## src/rtl/m_axis_ppf_serializer.sv

```systemverilog
// m_axis_ppf_serializer: ping-pong buffers 8-channel PPF output sets and streams them one channel per AXI4-Stream beat.
// Optional PPF_SERIALIZER_SAT_EN: saturate narrowed components instead of wrapping.
module m_axis_ppf_serializer #(
  parameter int DOUT_WIDTH     = 32,
  parameter int SHIFT          = 8,
  parameter int DROP_CNT_WIDTH = 16
) (
  input  logic                      ACLK,
  input  logic                      ARESET,
  input  logic                      frame_valid_i,
  input  logic [63:0]               channel0_data_i,
  input  logic [63:0]               channel1_data_i,
  input  logic [63:0]               channel2_data_i,
  input  logic [63:0]               channel3_data_i,
  input  logic [63:0]               channel4_data_i,
  input  logic [63:0]               channel5_data_i,
  input  logic [63:0]               channel6_data_i,
  input  logic [63:0]               channel7_data_i,
  output logic [DOUT_WIDTH-1:0]     M_TDATA,
  output logic                      M_TVALID,
  input  logic                      M_TREADY,
  output logic                      M_TLAST,
  output logic [2:0]                M_TUSER,
  output logic                      overflow_o,
  output logic [DROP_CNT_WIDTH-1:0] drop_cnt_o
);
  localparam int H = DOUT_WIDTH / 2;

  typedef enum logic {IDLE, SEND} state_t;

  state_t state, state_n;
  logic [7:0][63:0] din;
  logic [7:0][DOUT_WIDTH-1:0] din_n;
  logic [7:0][DOUT_WIDTH-1:0] slot [2];
  logic [1:0] vld, vld_n, count;
  logic wr_ptr, rd_ptr, hs, rel, cap;
  logic [2:0] beat;

  function automatic logic [H-1:0] narrow(input logic [31:0] x);
`ifdef PPF_SERIALIZER_SAT_EN
    logic [31:0] s;
    s = $signed(x) >>> SHIFT;
    return (s[31:H-1] == '0 || s[31:H-1] == '1) ? s[H-1:0] : {s[31], {(H-1){~s[31]}}};
`else
    return x[SHIFT+H-1:SHIFT];
`endif
  endfunction

  assign din = {channel7_data_i, channel6_data_i, channel5_data_i, channel4_data_i,
                channel3_data_i, channel2_data_i, channel1_data_i, channel0_data_i};

  // Narrowing happens at capture so the slots only hold the bits that are streamed.
  always_comb begin
    for (int i = 0; i < 8; i++) din_n[i] = {narrow(din[i][63:32]), narrow(din[i][31:0])};
  end

  always_comb begin
    count    = {1'b0, vld[0]} + {1'b0, vld[1]};
    M_TVALID = state == SEND;
    M_TUSER  = beat;
    M_TLAST  = M_TVALID && beat == 3'd7;
    M_TDATA  = M_TVALID ? slot[rd_ptr][beat] : '0;
    hs       = M_TVALID && M_TREADY;
    rel      = hs && beat == 3'd7;
    cap      = frame_valid_i && count != 2'd2;
    vld_n    = vld;
    if (cap) vld_n[wr_ptr] = 1'b1;
    if (rel) vld_n[rd_ptr] = 1'b0;
    state_n  = state == IDLE ? (count != 2'd0 ? SEND : IDLE) : (rel && vld_n == 2'b00 ? IDLE : SEND);
  end

  always_ff @(posedge ACLK) begin
    if (ARESET) begin
      state      <= IDLE;
      vld        <= 2'b00;
      wr_ptr     <= 1'b0;
      rd_ptr     <= 1'b0;
      beat       <= 3'd0;
      overflow_o <= 1'b0;
      drop_cnt_o <= '0;
    end else begin
      state <= state_n;
      vld   <= vld_n;
      if (cap) wr_ptr <= ~wr_ptr;
      if (rel) rd_ptr <= ~rd_ptr;
      if (hs) beat <= beat + 3'd1;
      if (frame_valid_i && !cap) begin
        overflow_o <= 1'b1;
        if (drop_cnt_o != '1) drop_cnt_o <= drop_cnt_o + 1'b1;
      end
    end
  end

  always_ff @(posedge ACLK) begin
    if (!ARESET && cap) slot[wr_ptr] <= din_n;
  end
endmodule

```

## config.mk

```make
export PLATFORM = asap7
export DESIGN_NAME = m_axis_ppf_serializer
export DESIGN_NICKNAME = d
export VERILOG_FILES = /design/src/rtl/m_axis_ppf_serializer.sv
export SDC_FILE = /design/constraint.sdc
export NUM_CORES = 1
export LEC_CHECK = 0
export BUFFER_PORTS_ARGS = -buffer_cell BUFx2_ASAP7_75t_R
export CAP_MARGIN = 20
export CORE_MARGIN = 2.5
export CORE_UTILIZATION = 45
export CORNER = BC
export CTS_CLUSTER_DIAMETER = 8
export DETAILED_ROUTE_END_ITERATION = 10
export GPL_TIMING_DRIVEN = 0
export PLACE_DENSITY = 0.68
export SLEW_MARGIN = 20
export SYNTH_ARGS = -nofsm -noshare
export SYNTH_HDL_FRONTEND = slang
export SYNTH_SLANG_ARGS = --single-unit
```

## constraint.sdc

```tcl
# times in ps, capacitances in fF
create_clock -name ACLK -period 259 [get_ports ACLK]
set_clock_uncertainty 10 [all_clocks]
set_input_delay 12.95 -clock ACLK [delete_from_list [all_inputs] [get_ports ACLK]]
set_output_delay 12.95 -clock ACLK [all_outputs]
set_load 0.5 [all_outputs]
```

==> impl_metrics.csv, run 1 <==
group,metric,value,unit
status,failed_checks,"setup timing",
critical_path,crit_arrival,287,ps
floorplanning,initial_core_util,0.457,
floorplanning,coreArea,798,um^2
cts,cts_num_sinks,538,
timing,whs,2.00,ps
finish,layout_commonest_cell,"BUFx2",
yosys,syn_nets,3349,
yosys,syn_area,364,um^2
grt,grt_max_degree,24,
drt,dr.first_iter.drc_count,737,
timing,fmax,3230,MHz
drt,ant_nets,0,
yosys,postSynthAreaPerCell,0.129,um^2
cts,clk_latency,74,ps
yosys,synth_ff_type,"DFFHQNx1",
critical_path,endpoint_kind,"output port",
job,drv_cap,0,
drt,via_count,34600,
grt,grt_pass1_wl,16400,um
yosys,ys_async_sr_fraction,0,
grt,grt_use_total,0.119,
critical_path,crit_type,"register to output port",
timing,timing.final.crit_period,310,ps
floorplanning,die_w,33.5,um
timing,slew_viol_final,0,
placed_design,dpl.cell_count,3405,
finish,antenna_cells,0,
worst_hold_path,hp-class,"input port to register",
critical_path,critPathRequiredTime,236,ps
timing,slew_headroom,0.828,
cts,root_buffer,"BUFx8",
placed_design,dpl.hpwl,8600,um
floorplanning,fp.dieH,33.5,um
cts,cts_made_buffers,37,
drt,route.detailed.wl_per_inst,2.65,um
finish,final_nets,5085,
yosys,synth_seq_cells,538,
grt,grt_pass1_vias,28000,
drt,drt-total-wl,12900,um
power,power_density,21600,mW/mm^2
timing,fin_crit_sh,1.20,
floorplanning,io_pins,570,
yosys,synth_simple_gate_area_frac,0.198,
finish,area_growth,41.7,%
floorplanning,die_area,0.00112,mm^2
timing,worstMarginPinSlew,55.0,ps
cts,clkTransAtPathRegs,19,ps
placed_design,dp_slack,2.50,ps
drt,viasPerCell,7.11,
placed_design,io_buffer_count,311,
power,vdd_ir_drop_max,9.92,mV
finish,fin_cells,4859,
yosys,ys_seq_area_frac,0.430,
finish,final_cell_mix,"BUFx2, AO21x1, DFFHQNx1",
cts,cts-htree-levels,2,
critical_path,worstPathMaxFanout,10,
timing,setup_viol,32,
grt,gr-total-overflow,0,
timing,rsz0062_at_grt,"true",
yosys,syn_inst,2833,
yosys,yosys.area_share.adder,0,
placed_design,gp_congestion,0.633,
yosys,yosys_warnings,1,
timing,hold_viol,0,
drt,post-route-drc-count,0,
drt,drtPass1Iterations,5,
yosys,synth_cell_types,31,
power,power_leakage,327,nW
floorplanning,row_count,104,
cts,cts_buffer_depth,3,
timing,setup_slack,-50.6,ps
status,status,"finished, violations left",
yosys,synth_comb_area_leader,"compound AO/OA/AOI/OAI gates",
finish,drive_gt1_frac,0.552,
yosys,synth_xor_area_frac,0.00132,
yosys,synth_compound_gate_area_share,0.274,
cts,tritoncts,"done",
critical_path,cp-start-kind,"register",
logic make-up after synthesis:
group           Yosys count
compound gates          964
simple gates            820
xor+xnor                  3
flops                   538
buf+inv                 508
critical path: stages, from the launching register on:
cell and delay (ps):
DFFHQNx1 43, BUFx6f 20, BUFx12f 19, BUFx12f 18, NAND2x1 8, OA21x2 14
AO221x1 29, OA221x2 32, BUFx2 16
where the power goes:
group | internal (W) | total [W] | switching [W]
Combinational | 0.00197 | 0.00329 | 0.00132
Clock | 0.00148 | 0.00282 | 0.00134
Sequential | 0.00451 | 0.00502 | 0.000511
per-layer routing:
layer	global-route usage	wire (um)
M4	0.0390	1650
M5	0.0411	626
M7	0	0
M6	0	1
M3	0.232	6240
M2	0.269	4340
metrics by stage:
stage	util	instance area (um^2)	setup TNS, ps	power (W)
floorplan	-	364	0	0.00713
global placement	0.495	395	0	0.00750
finish	0.647	516	-1481	0.0111
detailed placement	0.495	395	0	0.00755
CTS	0.583	465	-1470	0.0107
global route	0.647	516	-1736	0.0114
cell usage after synthesis, types with 2 or more instances:
cell type	count	area, um^2
BUFx12f	23	6.04
OA211x2	135	15.7
BUFx6f	8	1.17
BUFx4f	7	0.816
BUFx2	122	8.89
NOR2x1	391	34.2
NOR3x1	4	0.642
OA21x2	131	13.4
INVx1	282	12.3
OA221x2	32	7.46
DFFHQNx1	538	157
AOI211x1	2	0.350
INVx2	2	0.117
AND4x1	4	0.408
AO221x1	65	9.48
NAND2x1	194	17.0
AO21x2	25	2.55
AOI21x1	2	0.233
OR3x1	9	0.787
AND2x2	197	17.2
AO21x1	557	48.7
BUFx3	64	5.60
XNOR2x2	3	0.481
AND3x1	10	0.875
OR4x1	8	0.816
OAI21x1	13	1.52
worst paths after layout:
check	from	end	slack (ps)	depth (start not counted)
max	register	M_TDATA[12]	-51	8
max reg2reg	vld[0]	slot[0][73]	14	8
min reg2reg	drop_cnt_o[7]	drop_cnt_o[7]	31	1
min	channel0_data_i[17]	slot[0][9]	2	7
state kept, by name, summed over array words and instances, names as in the netlist, named ones only:
register	count
vld	2
slot	512
wr_ptr	1
drop_cnt_o	16
M_TVALID	1
rd_ptr	1
M_TUSER	3
overflow_o	1
area by class of cell:
type	instances	area (um^2)
fill	3687	281
timing repair buffer	1697	124
multi-input combinational	1787	173
clock inverter	21	3.12
buffer	224	26.3
inverter	284	12.5
clock buffer	47	13.0
sequential	538	157
tap	261	7.61
timing repair:
action,4_1_cts,5_1_grt
endpoints found under the hold margin,538,439
endpoints found under the setup margin,33,33
hold buffers,697,687
setup buffers,2,0
gates resized for setup,127,25
pin swaps,0,3
(Power assumes the default switching activity.)
==> run 2, diff against run 1 <==
PLACE_DENSITY = not set   (was 0.68)
PLACE_DENSITY_LB_ADDON = 0.1   (was not set)
TNS_END_PERCENT = 1   (was not set)
==> run 2 against run 1 <==
  * The flow still finishes with violations (setup timing)
  * Die area did not move
  * Worst hold slack improved by 0.80 ps
  * First-iteration DRC count fell by 1.4%
  * Sequential share of layout area fell by 0.48 points
  * Clock power rose by 12%
  * Routed wire length fell by 1.2%
==> impl_metrics.csv, run 2 (synthesis gave the netlist of run 1 again) <==
group,metric,value,unit
drt,dr.first_iter.drc_count,727,
critical_path,critPathMostFrequentCell,"BUFx6f",
placed_design,dpl.cell_count,3405,
finish,drive_gt1_frac,0.558,
finish,top_register,"slot",
floorplanning,initial_core_util,0.457,
power,pwr-share-clk,0.275,
finish,antenna_cells,0,
timing,finalSetupTns,-1524,ps
grt,grt_pass1_wl,16500,um
power,p_int,0.00825,W
critical_path,crit_arrival,287,ps
timing,hold_viol,0,
finish,final_cell_mix,"BUFx2, AO21x1, DFFHQNx1",
job,drv_cap,0,
finish,multi_input_area,173,um^2
critical_path,crit_chain,"BUFx6f -> BUFx12f -> BUFx6f -> NAND2x1 -> OA211x2 -> OA21x2 -> OA221x2 -> BUFx2",
critical_path,endpoint_kind,"output port",
cts,cts_made_buffers,38,
power,netSwitchingPower,0.00318,W
critical_path,rr_endpoint,"slot[1][199]",
floorplanning,io_pins,570,
placed_design,gp_congestion,0.596,
power,p_total,0.0114,W
drt,ant_nets,0,
power,power_frac_seq,0.439,
finish,layout_commonest_cell,"BUFx2",
timing,slew_viol_final,0,
drt,via_count,34500,
timing,fmax,3230,MHz
power,power_density,21800,mW/mm^2
timing,whs,2.80,ps
cts,clk_latency,73,ps
critical_path,endpoint,"M_TDATA[15]",
drt,post-route-drc-count,0,
critical_path,cp-start-kind,"register",
drt,viasPerCell,7.00,
cts,cts_buffer_depth,3,
cts,cts_num_sinks,538,
critical_path,critPathRequiredTime,236,ps
critical_path,reg2reg_depth,7,
timing,setup_slack,-50.8,ps
grt,grt_use_total,0.119,
critical_path,worstPathMaxFanout,10,
floorplanning,coreArea,798,um^2
grt,grt_pass1_vias,27500,
floorplanning,fp.dieH,33.5,um
grt,grt_max_degree,24,
finish,stdcell_area,525,um^2
worst_hold_path,hp-class,"input port to register",
worst_hold_path,hold_depth,7,
cts,cts-htree-levels,2,
drt,drt-total-wl,12700,um
critical_path,reg2reg_slack,19,ps
floorplanning,die_w,33.5,um
timing,fin_crit_sh,1.20,
critical_path,max_stage_delay,43,ps
cts,tritoncts,"done",
timing,worstMarginPinSlew,58.9,ps
drt,drtPass1Iterations,4,
critical_path,crit_type,"register to output port",
finish,area_growth,44.0,%
cts,root_buffer,"BUFx8",
power,vdd_ir_drop_max,9.44,mV
power,combPwrFrac,0.286,
drt,route.detailed.wl_per_inst,2.58,um
cts,clkTransAtPathRegs,18,ps
finish,fin_cells,4932,
power,power_leakage,332,nW
placed_design,dpl.hpwl,8630,um
finish,fill_cells,3940,
floorplanning,row_count,104,
placed_design,place_area,395,um^2
floorplanning,die_area,0.00112,mm^2
timing,timing.final.crit_period,310,ps
timing,setup_viol,32,
critical_path,slowest_stage,"DFFHQNx1",
placed_design,io_buffer_count,311,
status,status,"finished, violations left",
status,failed_checks,"setup timing",
finish,final_nets,5157,
timing,rsz0062_at_grt,"true",
finish,largest_register_ffs,512,
grt,gr-total-overflow,0,
critical_path,reg2reg_from,"vld[0]",
timing,slew_headroom,0.816,
finish,regArea,157,um^2
power,switching_share,0.278,
-- run 2: changes by cell type in the layout (fill, tap and decap cells not counted), moves of 3 or more --
| cell | delta |
|---|---|
| INVx8 | -4 |
| NAND2x2 | -3 |
| BUFx3 | -3 |
| BUFx2 | +69 |
| INVx6 | -3 |
| BUFx24 | +4 |
| CKINVDCx8 | +4 |
| NAND2x1 | +3 |
-- run 2: worst max-delay path: cells and delay by family, from the launching register on --
| kind | cells | cell delay (ps) |
|---|---|---|
| AND/OR/NAND/NOR | 1 | 7 |
| buffers and inverters | 4 | 76 |
| AO/OA/AOI/OAI | 3 | 75 |
| flip-flops | 1 | 43 |
-- run 2: repair_timing --
item	CTS	global route
gates resized for setup	136	8
hold endpoints to repair	538	432
pin swaps	14	1
hold buffers	696	759
gates cloned	1	0
setup endpoints to repair	33	33
setup buffers	1	0
-- run 2: worst min-delay path by stage --
stage,start,end,slack [ps]
after floorplan,channel3_data_i[12],slot[0][100],7
after global placement,ARESET,M_TVALID,14
after detailed placement,ARESET,M_TVALID,13
after CTS,channel7_data_i[51],slot[0][251],-58
after global routing,channel7_data_i[13],slot[1][229],-0.04
final,channel0_data_i[16],slot[1][8],3
-- run 2: through the flow --
step                utilization  setup slack, ps
global placement          0.495             2.13
finish                    0.658            -50.8
detailed placement        0.495             2.88
floorplan                     -             59.8
global route              0.658            -61.9
CTS                       0.588            -44.8
-- run 2: final cells by class --
| class | count | share of cell area |
|---|---|---|
| Multi-Input combinational cell | 1787 | 0.329 |
| Clock buffer | 51 | 0.0294 |
| Clock inverter | 19 | 0.00811 |
| Inverter | 284 | 0.0238 |
| Timing Repair Buffer | 1768 | 0.246 |
| Sequential cell | 538 | 0.299 |
| Tap cell | 261 | 0.0145 |
| Buffer | 224 | 0.0500 |
-- run 2: power groups by stage --
stage,logic [W],clock network (W),registers (W)
final,0.00328,0.00315,0.00501
after global placement,0.00242,0,0.00509
after CTS,0.00289,0.00314,0.00501
after global routing,0.00339,0.00323,0.00505
after detailed placement,0.00244,0,0.00510
after floorplan,0.00207,0,0.00506
-- run 2: metal layers --
| layer | vias up | track usage | wire [um] | share of wire |
|---|---|---|---|---|
| M1 | 13000 | - | - | - |
| M2 | 18800 | 0.271 | 4630 | 0.36 |
| M3 | 2456 | 0.233 | 6160 | 0.49 |
| M4 | 296 | 0.0448 | 1450 | 0.11 |
| M5 | 4 | 0.0333 | 460 | 0.036 |
| M6 | 0 | 0 | 1 | 0.000079 |
| M7 | - | 0 | 0 | 0 |
==> run 3, diff against run 2 <==
BUFFER_PORTS_ARGS = -buffer_cell BUFx4_ASAP7_75t_R   (was -buffer_cell BUFx2_ASAP7_75t_R)
CELL_PAD_IN_SITES_DETAIL_PLACEMENT = 0   (was not set)
CELL_PAD_IN_SITES_GLOBAL_PLACEMENT = 1   (was not set)
CORE_UTILIZATION = 44   (was 45)
==> run 3 against run 2 <==
  * The run still ends with setup timing unresolved
  * Utilization is 0.88 points lower
  * Non-clock buffer count decreased by 92
  * Worst hold slack gained 0.91 ps
  * Register-to-register slack worse by 5 ps
  * Clock power is 2% higher
  * Critical path type unchanged
==> impl_metrics.csv, run 3 (synthesis gave the netlist of run 1 again) <==
group,metric,value,unit
timing,setup_slack,-51.8,ps
power,power_leakage,337,nW
cts,cts_num_sinks,538,
power,vdd_ir_drop_max,9.32,mV
floorplanning,row_count,105,
drt,via_count,33300,
timing,whs,3.71,ps
worst_hold_path,hp-class,"input port to register",
placed_design,dp_slack,-7.70,ps
timing,setup_viol,32,
grt,grt_max_degree,24,
drt,drtPass1Iterations,4,
drt,route.detailed.wl_per_inst,2.58,um
status,status,"finished, violations left",
floorplanning,coreArea,814,um^2
placed_design,dpl.hpwl,8720,um
drt,dr.first_iter.drc_count,587,
critical_path,crit_type,"register to output port",
job,drv_cap,0,
grt,grt_pass1_vias,27400,
drt,viasPerCell,6.87,
finish,drive_gt1_frac,0.549,
floorplanning,io_pins,570,
grt,grt_use_total,0.117,
critical_path,cp-start-kind,"register",
drt,ant_nets,0,
drt,post-route-drc-count,0,
grt,gr-total-overflow,0,
timing,slew_headroom,0.809,
status,failed_checks,"setup timing",
timing,timing.final.crit_period,311,ps
finish,top_register,"slot",
finish,layout_commonest_cell,"BUFx2",
finish,area_growth,45.0,%
finish,final_cell_mix,"BUFx2, AO21x1, DFFHQNx1",
finish,antenna_cells,0,
floorplanning,die_area,0.00114,mm^2
critical_path,worstPathMaxFanout,10,
power,power_density,21800,mW/mm^2
finish,fill_cells,4226,
cts,clk_latency,75,ps
finish,largest_register_ffs,512,
timing,slew_viol_final,0,
grt,grt_pass1_wl,16500,um
critical_path,crit_arrival,288,ps
floorplanning,die_w,33.8,um
floorplanning,initial_core_util,0.448,
placed_design,dpl.cell_count,3407,
cts,cts_made_buffers,42,
timing,fmax,3220,MHz
cts,cts-htree-levels,2,
critical_path,endpoint_kind,"output port",
timing,fin_crit_sh,1.20,
timing,rsz0062_at_grt,"true",
cts,root_buffer,"BUFx8",
timing,worstMarginPinSlew,61.1,ps
floorplanning,fp.dieH,33.8,um
finish,final_nets,5069,
timing,hold_viol,0,
finish,fin_cells,4850,
placed_design,io_buffer_count,311,
critical_path,critPathRequiredTime,236,ps
finish,utilization,0.649,
drt,drt-total-wl,12500,um
cts,cts_buffer_depth,3,
cts,clkTransAtPathRegs,13,ps
cts,tritoncts,"done",
placed_design,gp_congestion,0.611,
-- run 3: changes by cell type in the layout (fill, tap and decap cells not counted), moves of 3 or more --
cell     before   now
BUFx4f       22    29
INVx8         0     3
BUFx4         0   311
BUFx24        5     1
BUFx3        79    76
BUFx16f      36    40
BUFx2      1835  1434
-- run 3: final cells by class --
class | instances | area, um^2 | area share
multi-input combinational | 1787 | 173 | 0.327
sequential | 538 | 157 | 0.297
timing repair buffer | 1676 | 131 | 0.249
buffer | 224 | 25.8 | 0.0489
clock buffer | 52 | 15.0 | 0.0283
inverter | 284 | 12.5 | 0.0236
tap | 263 | 7.67 | 0.0145
clock inverter | 26 | 6.52 | 0.0123
-- run 3: what timing repair did --
item,4_1_cts,5_1_grt
hold buffers,700,660
setup buffers,3,0
cloned,0,2
pin swaps,6,2
hold endpoints to repair,538,435
endpoints found under the setup margin,34,33
resized for setup,124,10
-- run 3: path summary, 6_finish.rpt --
check	slack, ps	depth (start not counted)	endpoint	startpoint
max	-52	8	M_TDATA[12]	register
max reg2reg	14	8	slot[0][46]	vld[0]
min	4	6	slot[1][255]	channel7_data_i[55]
min reg2reg	30	1	drop_cnt_o[7]	drop_cnt_o[7]
-- run 3: report_power, final --
part | switching [W] | internal [W] | total (W)
Combinational | 0.00127 | 0.00203 | 0.00330
Sequential | 0.000496 | 0.00451 | 0.00501
Clock | 0.00148 | 0.00174 | 0.00321
-- run 3: critical path, cell delays in order, from the launching register on --
cell and delay (ps):
DFFHQNx1 39, BUFx6f 18, BUFx6f 20, BUFx6f 18, NOR2x1 11, AO21x1 18, AO221x1 26, OA221x2 30
BUFx4 20
-- run 3: per-stage QoR --
stage	setup TNS, ps	cell area (um^2)	power (W)
CTS	-1613	480	0.0112
finish	-1518	529	0.0115
floorplan	0	364	0.00713
detailed placement	-35.0	404	0.00761
global placement	-31.9	404	0.00758
global route	-1826	529	0.0118
-- run 3: layer usage --
layer / global-route usage / wire length, um / part of all wire / up-vias
M1: - / - / - / 12800
M6: 0 / 0 / 0 / 0
M2: 0.267 / 4630 / 0.37 / 18100
M5: 0.0303 / 508 / 0.041 / 2
M4: 0.0472 / 1450 / 0.12 / 327
M7: 0 / 0 / 0 / -
M3: 0.228 / 5910 / 0.47 / 2111
